==> src/rtl/booth4_pkg.sv <==
// rtl/booth4_pkg.sv - shared types and constants for the radix-4 Booth sequential multiplier
package booth4_pkg;

  localparam int DEFAULT_WIDTH = 16;

  typedef enum logic [1:0] {
    IDLE = 2'd0,
    CALC = 2'd1,
    DONE = 2'd2
  } state_t;

  typedef struct packed {
    logic neg;
    logic one;
    logic two;
  } booth_digit_t;

endpackage

==> src/rtl/booth4_enc.sv <==
// rtl/booth4_enc.sv - radix-4 Booth triplet {b[2i+1],b[2i],b[2i-1]} to digit controls
module booth4_enc
  import booth4_pkg::*;
(
  input  logic [2:0]   triplet,
  output booth_digit_t digit
);

  logic one;

  assign one       = triplet[1] ^ triplet[0];
  assign digit.neg = triplet[2];
  assign digit.one = one;
  assign digit.two = ~one & (triplet[2] ^ triplet[1]);

endmodule

==> src/rtl/booth4_seq_mult.sv <==
// rtl/booth4_seq_mult.sv - sequential radix-4 Booth signed multiplier, one digit per cycle; BOOTH4_SEQ_OUTREG_EN adds an output register stage
module booth4_seq_mult
  import booth4_pkg::*;
#(
  parameter int WIDTH = DEFAULT_WIDTH
) (
  input  logic                 sys_clk,
  input  logic                 sys_rst,
  input  logic                 in_valid,
  output logic                 in_ready,
  input  logic [WIDTH-1:0]     mcand,
  input  logic [WIDTH-1:0]     mplier,
  output logic                 out_valid,
  input  logic                 out_ready,
  output logic [2*WIDTH-1:0]   product
);

  localparam int STEPS = WIDTH / 2;
  localparam int CW    = (STEPS > 1) ? $clog2(STEPS) : 1;
  localparam int PW    = 2 * WIDTH;
  localparam logic [CW-1:0] LAST = CW'(STEPS - 1);

  state_t         state;
  logic [WIDTH-1:0] mc;
  logic [WIDTH:0] mp_sh;
  logic [CW-1:0]  cnt;
  logic [PW-1:0]  acc;

  booth_digit_t   digit;
  logic [PW-1:0]  mc_ext;
  logic [PW-1:0]  mag;
  logic [PW-1:0]  pp;

  // mp_sh is shifted two bits per step, so the current triplet is always its low three bits
  booth4_enc u_enc (
    .triplet (mp_sh[2:0]),
    .digit   (digit)
  );

  // Sign-extend before doubling so that -2^(WIDTH-1) * 2 stays exact
  always_comb begin
    mc_ext = {{WIDTH{mc[WIDTH-1]}}, mc};
    mag    = '0;
    if (digit.two)
      mag = mc_ext << 1;
    else if (digit.one)
      mag = mc_ext;
    pp = (digit.neg ? (~mag + PW'(1)) : mag) << {cnt, 1'b0};
  end

`ifdef BOOTH4_SEQ_OUTREG_EN
  logic          fin;
  logic [PW-1:0] prod_q;
  assign product = prod_q;
`else
  assign product = acc;
`endif

  always_ff @(posedge sys_clk) begin
    if (sys_rst) begin
      state     <= IDLE;
      in_ready  <= 1'b1;
      out_valid <= 1'b0;
      mc        <= '0;
      mp_sh     <= '0;
      cnt       <= '0;
      acc       <= '0;
`ifdef BOOTH4_SEQ_OUTREG_EN
      fin       <= 1'b0;
      prod_q    <= '0;
`endif
    end else begin
      case (state)
        IDLE: begin
          if (in_valid) begin
            mc       <= mcand;
            mp_sh    <= {mplier, 1'b0};
            acc      <= '0;
            cnt      <= '0;
            in_ready <= 1'b0;
            state    <= CALC;
          end
        end
        CALC: begin
`ifdef BOOTH4_SEQ_OUTREG_EN
          if (fin) begin
            prod_q    <= acc;
            fin       <= 1'b0;
            out_valid <= 1'b1;
            state     <= DONE;
          end else begin
            acc   <= acc + pp;
            mp_sh <= mp_sh >> 2;
            if (cnt == LAST)
              fin <= 1'b1;
            else
              cnt <= cnt + CW'(1);
          end
`else
          acc   <= acc + pp;
          mp_sh <= mp_sh >> 2;
          if (cnt == LAST) begin
            out_valid <= 1'b1;
            state     <= DONE;
          end else begin
            cnt <= cnt + CW'(1);
          end
`endif
        end
        DONE: begin
          if (out_ready) begin
            out_valid <= 1'b0;
            in_ready  <= 1'b1;
            state     <= IDLE;
          end
        end
        default: begin
          out_valid <= 1'b0;
          in_ready  <= 1'b1;
          state     <= IDLE;
        end
      endcase
    end
  end

endmodule

==> config.mk <==
export PLATFORM = asap7
export DESIGN_NAME = booth4_seq_mult
export DESIGN_NICKNAME = d
export VERILOG_FILES = /design/src/rtl/booth4_pkg.sv /design/src/rtl/booth4_enc.sv /design/src/rtl/booth4_seq_mult.sv
export SDC_FILE = /design/constraint.sdc
export NUM_CORES = 1
export LEC_CHECK = 0
export ABC_AREA = 0
export ABC_CLOCK_PERIOD_IN_PS = 970
export CORE_ASPECT_RATIO = 0.7
export CORE_MARGIN = 1.2
export CORE_UTILIZATION = 61
export CORNER = TC
export CTS_CLUSTER_SIZE = 28
export DETAILED_ROUTE_END_ITERATION = 8
export DONT_BUFFER_PORTS = 1
export PLACE_DENSITY = 0.79
export RECOVER_POWER = 100
export SKIP_CTS_REPAIR_TIMING = 1
export SYNTH_ARGS = -nofsm -noshare
export SYNTH_HDL_FRONTEND = slang
export SYNTH_SLANG_ARGS = --single-unit
==> constraint.sdc <==
# times in ps, capacitances in fF
create_clock -name sys_clk -period 970 [get_ports sys_clk]
set_input_delay 0 -clock sys_clk [delete_from_list [all_inputs] [get_ports sys_clk]]
set_output_delay 0 -clock sys_clk [all_outputs]
set_load 1 [all_outputs]
-- Yosys cells after proc, flatten, opt, wreduce, memory -nomap -nowiden
Cells that the tools add are included.
- output and inout port bits: 34
- register bits: 72
- logic and storage cells: 53
- bits of input ports: 36
- shift-type cells: 1
- $add $sub $neg: 3
- reduce and logical (&&, ||, !) cells: 8
- muxes and demuxes: 20
- equal/unequal tests: 7
- bitwise logic cells: 7
- operators by type and width (cell ; count):
    $mux 32 ; 4
    $pmux 32 s2 ; 1
    $pmux 17 s2 ; 1
    $add 32x1->32 const B ; 1
    $add 32x32->32 ; 1
    $not 32->32 ; 1
    $shl 32x4->32 ; 1
    $mux 17 ; 1
    $reduce_and 3->1 ; 4
    $ne 2x2->1 const B ; 4
    $mux 2 ; 3
    $mux 3 ; 2
    $pmux 1 s3 ; 2
    $pmux 2 s3 ; 1
    $pmux 3 s2 ; 1
    $mux 1 ; 4
    $reduce_and 2->1 ; 2
    $add 3x1->3 const B ; 1
    $eq 3x3->1 const B ; 1
    $not 1->1 ; 3
    $eq 2x1->1 const B ; 1
    $eq 2x2->1 const B ; 1
    $logic_not 2->1 ; 1
    $reduce_bool 2->1 ; 1
    other kinds (2) ; 3

-- Logic depth before layout (Yosys ltp)
Gate-level depths: netlist of run 1.
- depth in word-level cells: 10
- gate-level depth with buffers: 24

-- Cells and area by module
From an unflattened synthesis of run 1, not the netlist that was laid out.
- cells, all modules: 1122
- area total of the unflattened synthesis: 131.847 sq um
- by module, submodules not included (module ; seq. area each (sq um) ; area each (sq um) ; times used ; cells each):
    booth4_seq_mult ; 20.995 ; 131.205 ; 1 ; 1115
    booth4_enc ; 0.000 ; 0.642 ; 1 ; 7

-- Worst setup path before layout of run 1
No wires, ideal clock.
- path type: reg-to-reg
- start point: register mp_sh[0]
- end point: register acc[31] (netlist: product[31])
- slack: 268.4 ps
- arrival: 694.8 ps
- library setup time: 6.9 ps
- stages on the path, launching flop included: 24
- cell sequence: DFFHQNx1 BUFx2 BUFx2 OAI21x1 AO221x1 NAND2x1 AND2x2 NAND2x1 FAx1 INVx1 FAx1 INVx1 OR3x1 OA221x2 AO221x1 AO21x1 OA211x2 OA211x2 OA21x2 OA21x2 OR3x1 OA211x2 AND5x1 OR4x1
- longest elaborated chain between the ends: 10
- elaborated cells on any way between the ends: 11
- classes of those cells: add/sub (2); shift (1); mux (4); bitwise (4)
- RTL lines (what ; line ; RTL):
    start, declared ; booth4_seq_mult.sv:25 ; logic [WIDTH:0] mp_sh;
    start signal, assigned ; booth4_seq_mult.sv:77 ; mp_sh <= {mplier, 1'b0};
    start signal, assigned ; booth4_seq_mult.sv:101 ; mp_sh <= mp_sh >> 2;
    $xor 1x1->1 (*) ; booth4_enc.sv:11 ; assign one = triplet[1] ^ triplet[0];
    $not 1->1 ; booth4_enc.sv:14 ; assign digit.two = ~one & (triplet[2] ^ triplet[1]);
    $and 1x1->1 ; booth4_enc.sv:14 ;
    $mux 32 (*) ; booth4_seq_mult.sv:44 ; if (digit.two)
    $not 32->32 ; booth4_seq_mult.sv:48 ; pp = (digit.neg ? (~mag + PW'(1)) : mag) << {cnt, 1'b0};
    $add 32x1->32 ; booth4_seq_mult.sv:48 ;
    $mux 32 (*) ; booth4_seq_mult.sv:48 ;
    $shl 32x4->32 (*) ; booth4_seq_mult.sv:48 ;
    $add 32x32->32 (*) ; booth4_seq_mult.sv:100 ; acc <= acc + pp;
    $pmux 32 s2 (*) ; booth4_seq_mult.sv:73 ; case (state)
    end signal, assigned ; booth4_seq_mult.sv:100 ;
    end, declared ; booth4_seq_mult.sv:27 ; logic [PW-1:0] acc;
Every way passes the cells marked *; elsewhere a longest branch is shown, timed or not.
A chain may end at the register's enable or synchronous reset.

-- Final worst setup path of run 1
- start point: register mp_sh[1]
- end point: register acc[31] (netlist: product[31])
- longest elaborated chain between the ends: 10
- elaborated cells on any way between the ends: 12
- classes of those cells: add/sub (2); shift (1); mux (4); bitwise (5)
- RTL lines (what ; line):
    $xor 1x1->1 ; booth4_enc.sv:11
    $not 1->1 ; booth4_enc.sv:14
    $and 1x1->1 ; booth4_enc.sv:14
    $mux 32 (*) ; booth4_seq_mult.sv:44
    $not 32->32 ; booth4_seq_mult.sv:48
    $add 32x1->32 ; booth4_seq_mult.sv:48
    $mux 32 (*) ; booth4_seq_mult.sv:48
    $shl 32x4->32 (*) ; booth4_seq_mult.sv:48
    $add 32x32->32 (*) ; booth4_seq_mult.sv:100
    $pmux 32 s2 (*) ; booth4_seq_mult.sv:73
Marked as above.

==> impl_results.rst, run 1 <==
.. list-table::
   :header-rows: 1

   * - Metric
     - Value
   * - Run status
     - finished clean
   * - Stage delay of the slowest cell on the critical path
     - 149 ps
   * - Critical path destination
     - product[31]$_SDFFE_PP0P_
   * - Hold slack
     - 4.30 ps
   * - Leading register cell type out of synthesis
     - DFFHQNx1
   * - Critical path arrival
     - 962 ps
   * - Wire length on M4
     - 518 um
   * - Worst flop-to-flop path startpoint
     - mp_sh[1]$_SDFFE_PP0P_
   * - Count of maximum capacitance violations
     - 0
   * - Total Routing Usage GR
     - 0.125
   * - Flip-flop and latch count after synthesis
     - 72
   * - Combined buffer and inverter count along the critical path
     - 1
   * - Final setup fails
     - 0
   * - CP max stage cell
     - DFFHQNx1
   * - Distinct cell type count of the synthesized netlist
     - 46
   * - Number of buffers on the longest clock path
     - 2
   * - Area leader, netlist
     - DFFHQNx1
   * - Pins Over Slew Limit
     - 0
   * - Clock edge transition at the registers on the reported setup and hold paths
     - 26 ps
   * - Post-route non-filler standard cell count
     - 1287
   * - Count of buffers inserted at the top-level ports
     - 0
   * - Number of global-route vias before repair
     - 9238
   * - Launching instance or port of the critical path
     - mp_sh[1]$_SDFFE_PP0P_
   * - Post-route fraction of the period consumed by the critical path
     - 0.925
   * - CP max FO
     - 29
   * - Latest clock arrival within the worst-skew pair
     - 68 ps
   * - Total Power Consumption
     - 0.420 mW
   * - Synthesis-to-finish area growth
     - 4.90%
   * - CTS Buf Count
     - 9
   * - Number of DRC violations after detailed routing
     - 0
   * - Post-synth ARST share
     - 0
   * - Wire per inst
     - 2.66 um
   * - Combinational family with the most area after synthesis
     - compound AO/OA/AOI/OAI gates
   * - Die width
     - 20.2 um
   * - Half-perimeter wire length of the detailed placement result
     - 2430 um
   * - Sum of M3 wire segment lengths after detailed routing
     - 1580 um
   * - Area share of the largest cell type after synthesis
     - 0.155
   * - Warning count from the yosys run
     - 1
   * - Clock tree from TritonCTS
     - done
   * - Root cell of the clock tree
     - BUFx4
   * - Worst reg2reg setup slack
     - 73 ps
   * - Synthesized area per cell
     - 0.118 um^2
   * - Remaining global-route overflow
     - 0
   * - Fraction of the yosys area taken by sequential cells
     - 0.155
   * - Arithmetic-cell share of the synthesized area counting full adders, half adders and majority gates
     - 0.0240
   * - Number of antenna diodes
     - 0
   * - Number of H-tree levels
     - 3
   * - Areal power density over the cells
     - 2960 nW/um^2
   * - IR Drop Worst-Case VDD
     - 0.00113 V
   * - Synthesized-area fraction occupied by and/or/nand/nor cells
     - 0.306
   * - XOR/XNOR share of the synthesized area
     - 0.0465
   * - Initial core utilization
     - 0.628
   * - Netlist area before placement
     - 135 um^2
   * - Final Routed Wirelength
     - 3430 um
   * - Path type of the worst setup path
     - reg2reg
   * - Transition at the pin with the smallest max-transition slack
     - 226 ps
   * - Gate Count Post-Synth
     - 1146
   * - Total negative slack for setup checks
     - 0 ps
   * - Compound-cell area share of the yosys netlist
     - 0.390
   * - Placeable Area
     - 215 um^2
   * - Library cell appearing most often on the critical path
     - OA21x2
   * - Final min period
     - 897 ps
   * - Cell breakdown of the critical path
     - INVx2, OA21x2, AOI21x1, OR4x1, AOI211x1, AO21x1, AO32x1, OA21x2, OR4x1, AO211x2, OA21x2, OA21x2, OR3x1, OA211x2, AND5x1, OR4x1
   * - Slew headroom
     - 0.295
   * - Final Hold Vio Count
     - 0
   * - Highest attainable clock frequency
     - 1120 MHz
   * - Clock sink total
     - 72
   * - Worst setup SP type
     - flop
   * - M2 WL
     - 1270 um
   * - CP required
     - 1035 ps
   * - Uppermost metal layer occupied by signal nets
     - M5
   * - Nature of the critical path endpoint
     - flop
   * - Placed Cells
     - 1158
   * - Post-synthesis net count
     - 1185
   * - Filler instances
     - 1079
   * - Initial detailed-routing violation count
     - 311
   * - Placement Rows
     - 45
   * - Tightest Hold Check Type
     - in2reg
   * - Worst reg2reg endpoint
     - product[31]$_SDFFE_PP0P_
   * - Worst setup skew after layout
     - 5.65 ps
   * - Number of detailed-routing iterations run before antenna repair
     - 4
   * - Final layout net count
     - 1231
   * - RSZ-0062 raised after global routing
     - false
   * - Total number of vias
     - 11700
   * - Die boundary height
     - 14.8 um
   * - Pin count of the biggest net entering global routing
     - 45
   * - Area of the die
     - 300 um^2
   * - GP Congestion
     - 0.639
   * - Top post-synthesis cells by area
     - DFFHQNx1, OA21x2, OA211x2
   * - Global-route wire length before repair
     - 4910 um
   * - Leakage Power
     - 126 nW
   * - Top-level I/O count
     - 70
   * - Cell type group with the largest total delay on the critical path
     - compound AO/OA/AOI/OAI gates
   * - Fraction of final layout cells with drive strength greater than 1
     - 0.433
   * - Vias per cell
     - 9.08
   * - Worst path depth
     - 16
   * - Count of nets left with antenna violations after detail routing
     - 0
   * - Number of cells on the worst reg-to-reg path
     - 16
## cells by family after synthesis
kind of cell    after synthesis
flops                        72
fa+ha+maj                    23
xor+xnor                     39
compound gates              410
simple gates                439
buf+inv                     163
## synthesized netlist by cell type, types with 22 or more instances
cell	n
AO21x1	66
NOR2x1	35
OR2x2	50
AND3x1	49
OAI21x1	31
DFFHQNx1	72
INVx1	72
AND2x2	71
OA21x2	80
OR3x1	76
AOI211x1	25
AOI21x1	35
OR4x1	28
OA211x2	66
AO32x1	22
XNOR2x2	31
OA31x2	22
BUFx2	77
NAND2x1	74
## registers in the layout, summed over array words and instances (netlist names)
signal	count
in_ready	1
cnt	3
mp_sh	17
state	2
out_valid	1
mc	16
product	32
## metal layers
metal  track usage  vias to the layer above
M2           0.320                     6289
M5          0.0196                        0
M1               -                     4315
M4          0.0455                       75
M7               0                        -
M6               0                        0
M3           0.225                     1007
## layout make-up
cell class | instances | area [um^2] | area share
inverter | 73 | 3.21 | 0.0226
timing repair buffer | 125 | 9.24 | 0.0652
sequential | 72 | 21.0 | 0.148
tap | 90 | 2.62 | 0.0185
clock inverter | 5 | 0.642 | 0.00453
multi-input combinational | 911 | 104 | 0.731
clock buffer | 11 | 1.43 | 0.0101
## cell usage in the layout (no fill, tap or decap), drive strengths merged, types with 7 or more instances in the layout
master	count
BUF	136
OA21	80
INV	77
OR3	76
NAND2	75
DFFHQN	72
AND2	71
AO21	66
OA211	66
OR2	50
AND3	49
NOR2	35
AOI21	35
XNOR2	33
OAI21	31
OR4	29
AOI211	25
OA31	22
AO32	22
MAJ	20
NOR3	17
AND4	15
AO221	13
AO31	12
AO211	12
NAND3	8
AND5	8
AOI22	7
AO22	7
## worst min path at each step
stage              start                endpoint  cells after the start
6_report        in_valid   in_ready$_SDFFE_PP1P_                      6
5_1_grt         in_valid   in_ready$_SDFFE_PP1P_                      6
4_1_cts          sys_rst  mp_sh[14]$_SDFFE_PP0P_                      1
3_5_place_dp     sys_rst   mp_sh[1]$_SDFFE_PP0P_                      1
3_3_place_gp     sys_rst   mp_sh[1]$_SDFFE_PP0P_                      1
2_1_floorplan  out_ready   state[1]$_SDFFE_PP0P_                      2
## through the flow
step	worst slack [ps]	area [um^2]	util
final	73.2	142	0.658
after global routing	50.3	142	0.658
after CTS	126	134	0.620
after detailed placement	129	131	0.611
after global placement	141	131	0.611
after floorplan	268	135	-
## power breakdown
group | total, mW | switching, mW | leakage (nW) | internal [mW]
sequential | 0.111 | 0.0120 | 16.1 | 0.0990
combinational | 0.241 | 0.128 | 107 | 0.113
clock | 0.0681 | 0.0375 | 2.36 | 0.0306
## worst reg2reg max path: stages (launching register included)
cell	delay [ps]
DFFHQNx1	149
INVx2	101
OA21x2	53
AOI21x1	38
OR4x1	62
AOI211x1	100
AO21x1	53
AO32x1	44
OA21x2	33
OR4x1	42
AO211x2	27
OA21x2	26
OA21x2	32
OR3x1	31
OA211x2	40
AND5x1	28
OR4x1	37
Power figures use the tool's default switching activity.
==> run 2: changes to the inputs <==
--- a/config.mk
+++ b/config.mk
@@ -6,7 +6,7 @@
 export NUM_CORES = 1
 export LEC_CHECK = 0
 export ABC_AREA = 0
-export ABC_CLOCK_PERIOD_IN_PS = 970
+export ABC_CLOCK_PERIOD_IN_PS = 910
 export CORE_ASPECT_RATIO = 0.7
 export CORE_MARGIN = 1.2
 export CORE_UTILIZATION = 61
==> constraint.sdc (replaced) <==
# times in ps, capacitances in fF
create_clock -name sys_clk -period 910 [get_ports sys_clk]
set_input_delay 0 -clock sys_clk [delete_from_list [all_inputs] [get_ports sys_clk]]
set_output_delay 0 -clock sys_clk [all_outputs]
set_load 1 [all_outputs]
==> run 2 against run 1 <==
  * Cell count barely moved
  * Design area is 0.31% higher
  * Utilization rose by 0.20 points
  * Via count shrank 1.2%
  * Maximum frequency up 4.9%
  * Register-to-register slack lost 18 ps
  * Global-route usage about the same
  * Critical endpoint unchanged
  * Non-clock buffer count is 1 higher
  * Critical path depth up 1
  * Largest power group unchanged
  * Highest routed layer unchanged
  * Sequential share of layout area about the same
==> impl_results.rst, run 2 (synthesized netlist as in run 1, its figures left out) <==
.. list-table::
   :header-rows: 1

   * - Metric
     - Value
   * - Run status
     - finished clean
   * - Count of maximum capacitance violations
     - 0 (unchanged)
   * - Root cell of the clock tree
     - BUFx4
   * - Final min period
     - 855 ps (-41.8 ps)
   * - Area occupied by multi-input gates
     - 104 um^2 (about the same)
   * - Final layout net count
     - 1232 (+0.081%)
   * - Areal power density over the cells
     - 3230 nW/um^2 (+9.1%)
   * - Global-route wire length before repair
     - 4950 um (+0.75%)
   * - Initial detailed-routing violation count
     - 331 (+6.4%)
   * - Transition at the pin with the smallest max-transition slack
     - 222 ps (-3.90 ps)
   * - Pre-CTS worst setup slack
     - 96.6 ps (-32.2 ps)
   * - CTS Buf Count
     - 9 (unchanged)
   * - Path type of the worst setup path
     - reg2reg
   * - Number of buffers on the longest clock path
     - 2 (unchanged)
   * - Switching Share
     - 0.408 (-0.0137)
   * - Cell breakdown of the critical path
     - BUFx2, INVx1, OA211x2, OA31x2, OR4x1, AOI211x1, NOR3x1, OR3x1, OA222x2, XNOR2x1, OR3x1, OR2x2, OR2x2, OR3x1, OA211x2, AND5x1, OR4x1
   * - Post-route non-filler standard cell count
     - 1288 (+0.078%)
   * - Leading cell type in the layout, fill and taps excluded
     - BUFx2
   * - Final Routed Wirelength
     - 3370 um (-1.8%)
   * - Sum of M3 wire segment lengths after detailed routing
     - 1560 um (-1.7%)
   * - Latest clock arrival within the worst-skew pair
     - 69 ps (about the same)
   * - Number of antenna diodes
     - 0 (unchanged)
   * - Total internal power
     - 0.272 mW (+12%)
   * - Uppermost metal layer occupied by signal nets
     - M5
   * - Slew headroom
     - 0.307 (+0.0122)
   * - GP Congestion
     - 0.631 (-1.2%)
   * - CP required
     - 975 ps (-61 ps)
   * - Placeable Area
     - 215 um^2 (unchanged)
   * - Number of DRC violations after detailed routing
     - 0 (unchanged)
   * - Vias per cell
     - 8.97 (-1.2%)
   * - Post-layout util
     - 0.660 (+0.00203)
   * - Total number of vias
     - 11600 (-1.2%)
   * - Area of the die
     - 300 um^2 (unchanged)
   * - Clock sink total
     - 72 (unchanged)
   * - Clock edge transition at the registers on the reported setup and hold paths
     - 26 ps (about the same)
   * - Critical path arrival
     - 920 ps (-42 ps)
   * - Count of nets left with antenna violations after detail routing
     - 0 (unchanged)
   * - Library cell appearing most often on the critical path
     - OR3x1
   * - Worst setup skew after layout
     - 5.46 ps (-0.185 ps)
   * - RSZ-0062 raised after global routing
     - false
   * - Highest attainable clock frequency
     - 1170 MHz (+4.9%)
   * - IR Drop Worst-Case VDD
     - 0.000980 V (-13%)
   * - Placement Rows
     - 45 (unchanged)
   * - Sw power
     - 0.188 mW (+5.9%)
   * - Power share of the combinational group
     - 0.559 (-0.014)
   * - Total negative slack for setup checks
     - 0 ps (unchanged)
   * - Final Hold Vio Count
     - 0 (unchanged)
   * - Post-route fraction of the period consumed by the critical path
     - 0.940 (+0.0151)
   * - Setup slack of the critical path after layout
     - 55.0 ps (-18.2 ps)
   * - Max FFs per register
     - 32 (unchanged)
   * - Clock Power Share
     - 0.185 (+0.023)
   * - Pin count of the biggest net entering global routing
     - 49 (+8.9%)
   * - Cell type group with the largest total delay on the critical path
     - simple AND/OR/NAND/NOR gates
   * - Count of buffers inserted at the top-level ports
     - 0 (unchanged)
   * - Initial core utilization
     - 0.628 (unchanged)
   * - Half-perimeter wire length of the detailed placement result
     - 2420 um (-0.60%)
   * - CP max FO
     - 27 (-6.9%)
   * - Tightest Hold Check Type
     - in2reg
   * - Filler instances
     - 1102 (+2.1%)
   * - Nature of the critical path endpoint
     - flop
   * - Clock tree from TritonCTS
     - done
   * - M2 WL
     - 1270 um (about the same)
   * - Wire length on M4
     - 499 um (-3.7%)
   * - Number of H-tree levels
     - 3 (unchanged)
   * - Area occupied by registers
     - 21.0 um^2 (about the same)
   * - Total Power Consumption
     - 0.459 mW (+9.4%)
   * - Combined buffer and inverter count along the critical path
     - 2 (+1)
   * - Placed Cells
     - 1161 (+0.26%)
   * - Total Routing Usage GR
     - 0.126 (+0.000293)
   * - Leakage Power
     - 127 nW (+1.1%)
   * - Worst setup SP type
     - flop
   * - Remaining global-route overflow
     - 0 (unchanged)
   * - Reg power frac
     - 0.256 (-0.008)
   * - Top-level I/O count
     - 70 (unchanged)
   * - Leading cell types in the layout, fill and taps excluded
     - BUFx2, OA21x2, OR3x1
   * - Synthesis-to-finish area growth
     - 5.22%
   * - Pins Over Slew Limit
     - 0 (unchanged)
   * - Fraction of final layout cells with drive strength greater than 1
     - 0.435 (+0.00214)
   * - Die width
     - 20.2 um (unchanged)
   * - Number of global-route vias before repair
     - 9378 (+1.5%)
   * - Stage delay of the slowest cell on the critical path
     - 84 ps (-65 ps)
   * - Die boundary height
     - 14.8 um (unchanged)
   * - Wire per inst
     - 2.61 um (-1.8%)
   * - Final setup fails
     - 0 (unchanged)
   * - CP max stage cell
     - AOI211x1
   * - Number of detailed-routing iterations run before antenna repair
     - 4 (unchanged)
run 2: tightest hold or removal path, stage by stage:
cell and delay, ps:
BUFx2 14, BUFx2 19, INVx1 13, OAI22x1 13, AO22x1 21, NAND2x1 8
run 2: final timing paths:
kind	cells after the start	start	slack (ps)	end
worst min-delay path	6	in_valid	4	in_ready$_SDFFE_PP1P_
worst max-delay path	17	mp_sh[0]$_SDFFE_PP0P_	55	product[31]$_SDFFE_PP0P_
worst min register to register	1	mp_sh[4]$_SDFFE_PP0P_	57	mp_sh[4]$_SDFFE_PP0P_
worst max register to register	17	mp_sh[0]$_SDFFE_PP0P_	55	product[31]$_SDFFE_PP0P_
run 2: final cells by class:
cell class | count | share of cell area
inverter | 73 | 0.0226
tap | 90 | 0.0185
sequential | 72 | 0.148
clock buffer | 13 | 0.0143
timing repair buffer | 126 | 0.0661
clock inverter | 3 | 0.00215
multi-input combinational | 911 | 0.729
run 2: power groups by stage:
stage                     logic [mW]  clock network (mW)  registers, mW
after floorplan                0.233                   0          0.115
after global placement         0.240                   0          0.121
after detailed placement       0.242                   0          0.121
after CTS                      0.243              0.0851          0.117
after global routing           0.266              0.0875          0.118
final                          0.257              0.0848          0.118
run 2: per-stage QoR:
step           hold WS (ps)  cell area [um^2]
2_1_floorplan          12.8               135
3_3_place_gp          -1.12               132
3_5_place_dp          -1.60               132
4_1_cts               -77.5               134
5_1_grt                1.15               142
6_report               3.51               142
run 2: per-layer routing:
layer | track usage | up-vias
M7 | 0 | -
M6 | 0 | 0
M5 | 0.0153 | 0
M4 | 0.0446 | 67
M3 | 0.228 | 920
M2 | 0.323 | 6245
M1 | - | 4318
==> run 3: changes to the inputs <==
--- a/config.mk
+++ b/config.mk
@@ -14,6 +14,8 @@
 export CTS_CLUSTER_SIZE = 28
 export DETAILED_ROUTE_END_ITERATION = 8
 export DONT_BUFFER_PORTS = 1
+export GPL_ROUTABILITY_DRIVEN = 0
+export MAX_ROUTING_LAYER = M5
 export PLACE_DENSITY = 0.79
 export RECOVER_POWER = 100
 export SKIP_CTS_REPAIR_TIMING = 1
==> run 3 against run 2 <==
  * Clock power rose by 2%
  * Clock-buffer cell count down 1
  * Utilization is 0.30 points higher
  * Design area increased by 0.45%
  * First-iteration DRC count is 9.4% lower
  * Register-to-register slack worse by 3 ps
  * Highest routed layer unchanged
==> impl_results.rst, run 3 (synthesized netlist as in run 1, its figures left out) <==
.. list-table::
   :header-rows: 1

   * - Metric
     - Value
   * - Leading cell types in the layout, fill and taps excluded
     - BUFx2, OA21x2, OR3x1
   * - Areal power density over the cells
     - 3230 nW/um^2 (about the same)
   * - Worst setup skew after layout
     - 4.87 ps (-0.596 ps)
   * - Max FFs per register
     - 32 (unchanged)
   * - Combined buffer and inverter count along the critical path
     - 2 (unchanged)
   * - Clock Power Share
     - 0.187 (+0.002)
   * - Total Routing Usage GR
     - 0.163 (+0.0369)
   * - Clock edge transition at the registers on the reported setup and hold paths
     - 28 ps (+2 ps)
   * - Path type of the worst setup path
     - reg2reg
   * - Number of DRC violations after detailed routing
     - 0 (unchanged)
   * - Synthesis-to-finish area growth
     - 5.70%
   * - Busiest metal layer after global routing
     - M2
   * - Initial detailed-routing violation count
     - 300 (-9.4%)
   * - RSZ-0062 raised after global routing
     - false
   * - Number of H-tree levels
     - 3 (unchanged)
   * - Initial core utilization
     - 0.628 (unchanged)
   * - GR M4 Demand/Resource
     - 0.0432 (-0.00142)
   * - Critical path arrival
     - 925 ps (+5 ps)
   * - Remaining global-route overflow
     - 0 (unchanged)
   * - M2 Track Usage GR
     - 0.326 (+0.00338)
   * - Reg power frac
     - 0.255 (about the same)
   * - Top-level I/O count
     - 70 (unchanged)
   * - Half-perimeter wire length of the detailed placement result
     - 2410 um (-0.21%)
   * - Library cell appearing most often on the critical path
     - OR3x1
   * - Total Power Consumption
     - 0.462 mW (+0.51%)
   * - Die boundary height
     - 14.8 um (unchanged)
   * - Pin count of the biggest net entering global routing
     - 49 (unchanged)
   * - Final Routed Wirelength
     - 3380 um (+0.48%)
   * - Vias per cell
     - 8.96 (about the same)
   * - Stage delay of the slowest cell on the critical path
     - 85 ps (about the same)
   * - Final min period
     - 858 ps (+3.40 ps)
   * - Cell type group with the largest total delay on the critical path
     - simple AND/OR/NAND/NOR gates
   * - CP max FO
     - 27 (unchanged)
   * - Clock sink total
     - 72 (unchanged)
   * - Latest clock arrival within the worst-skew pair
     - 69 ps (about the same)
   * - Placement Rows
     - 45 (unchanged)
   * - Tightest Hold Check Type
     - in2reg
   * - Number of detailed-routing iterations run before antenna repair
     - 4 (unchanged)
   * - Total internal power
     - 0.271 mW (-0.30%)
   * - Leading cell type in the layout, fill and taps excluded
     - BUFx2
   * - Placeable Area
     - 215 um^2 (unchanged)
   * - Number of antenna diodes
     - 0 (unchanged)
   * - Sw power
     - 0.191 mW (+1.7%)
   * - Pins Over Slew Limit
     - 0 (unchanged)
   * - Wire per inst
     - 2.62 um (+0.24%)
   * - CP required
     - 977 ps (+2 ps)
   * - Power share of the combinational group
     - 0.558 (about the same)
   * - Clock tree from TritonCTS
     - done
   * - Post-route fraction of the period consumed by the critical path
     - 0.943 (+0.00374)
   * - Area occupied by multi-input gates
     - 104 um^2 (unchanged)
   * - Transition at the pin with the smallest max-transition slack
     - 232 ps (+10.8 ps)
   * - Root cell of the clock tree
     - BUFx4
   * - Number of global-route vias before repair
     - 9271 (-1.1%)
   * - Total number of vias
     - 11600 (+0.15%)
   * - Area of the die
     - 300 um^2 (unchanged)
   * - Final Hold Vio Count
     - 0 (unchanged)
   * - Filler instances
     - 1093 (-0.82%)
   * - Run status
     - finished clean
   * - CTS Buf Count
     - 9 (unchanged)
   * - Count of buffers inserted at the top-level ports
     - 0 (unchanged)
   * - Setup slack of the critical path after layout
     - 51.6 ps (-3.40 ps)
   * - Area occupied by registers
     - 21.0 um^2 (unchanged)
   * - Placed inst area
     - 132 um^2 (unchanged)
   * - Fraction of final layout cells with drive strength greater than 1
     - 0.436 (+0.00141)
   * - Global-route wire length before repair
     - 4900 um (-0.91%)
   * - Nature of the critical path endpoint
     - flop
   * - Highest attainable clock frequency
     - 1160 MHz (-0.40%)
   * - Final cell area excluding filler cells
     - 143 um^2 (+0.45%)
   * - Die width
     - 20.2 um (unchanged)
   * - Count of maximum capacitance violations
     - 0 (unchanged)
   * - Slew headroom
     - 0.273 (-0.0337)
   * - Count of nets left with antenna violations after detail routing
     - 0 (unchanged)
   * - Worst setup SP type
     - flop
   * - Cell breakdown of the critical path
     - BUFx2, INVx1, OA211x2, OA31x2, OR4x1, AOI211x1, NOR3x1, OR3x1, OA222x2, XNOR2x1, OR3x1, OR2x2, OR2x2, OR3x1, OA211x2, AND5x1, OR4x1
   * - Number of buffers on the longest clock path
     - 2 (unchanged)
   * - IR Drop Worst-Case VDD
     - 0.00126 V (+29%)
   * - CP max stage cell
     - AOI211x1
   * - M3 demand-to-capacity share in global routing
     - 0.222 (-0.00605)
   * - Switching Share
     - 0.413 (+0.00477)
   * - Leakage Power
     - 127 nW (+0.18%)
   * - Total negative slack for setup checks
     - 0 ps (unchanged)
   * - Final layout net count
     - 1235 (+0.24%)
   * - Final setup fails
     - 0 (unchanged)
   * - Pre-CTS worst setup slack
     - 97.8 ps (+1.26 ps)
## run 3: changes by cell type in the layout (fill, tap and decap cells not counted), sizes merged
cell,change
INV,-1
BUF,+2
CKINVDC,+2
## run 3: area by class of cell
class / instances / area share
Sequential cell: 72 / 0.147
Inverter: 73 / 0.0225
Clock inverter: 4 / 0.00592
Timing Repair Buffer: 129 / 0.0673
Multi-Input combinational cell: 911 / 0.725
Clock buffer: 12 / 0.0134
Tap cell: 90 / 0.0184
## run 3: routing by layer
metal	vias to the layer above	routed length (um)
M1	4324	-
M2	6296	1290
M3	878	1570
M4	69	472
M5	0	49
M6	0	0
M7	-	0
## run 3: final timing paths
kind / start / to / slack (ps) / depth (start not counted)
hold reg to reg: mp_sh[8]$_SDFFE_PP0P_ / mp_sh[8]$_SDFFE_PP0P_ / 57 / 1
setup / recovery: mp_sh[0]$_SDFFE_PP0P_ / product[31]$_SDFFE_PP0P_ / 52 / 17
setup reg to reg: mp_sh[0]$_SDFFE_PP0P_ / product[31]$_SDFFE_PP0P_ / 52 / 17
hold / removal: mplier[4] / mp_sh[5]$_SDFFE_PP0P_ / 5 / 6
## run 3: through the flow
step | hold WS [ps] | cells | util
after CTS | -80.3 | 1177 | 0.625
final | 4.60 | 1291 | 0.663
after global placement | -0.804 | 1161 | 0.612
after floorplan | 12.8 | 1146 | -
after global routing | 1.51 | 1291 | 0.663
after detailed placement | -2.41 | 1161 | 0.612
## run 3: power by group through the flow
stage | clock [mW] | sequential, mW | combinational, mW
detailed placement | 0 | 0.121 | 0.242
CTS | 0.0867 | 0.117 | 0.243
finish | 0.0865 | 0.118 | 0.257
global route | 0.0897 | 0.118 | 0.267
floorplan | 0 | 0.115 | 0.233
global placement | 0 | 0.121 | 0.240
## run 3: worst reg2reg max path: cells and delay by family, from the launching register on
family | cells | stage delay [ps]
simple gates | 9 | 347
compound gates | 5 | 273
buf+inv | 2 | 137
flops | 1 | 70
xor+xnor | 1 | 30
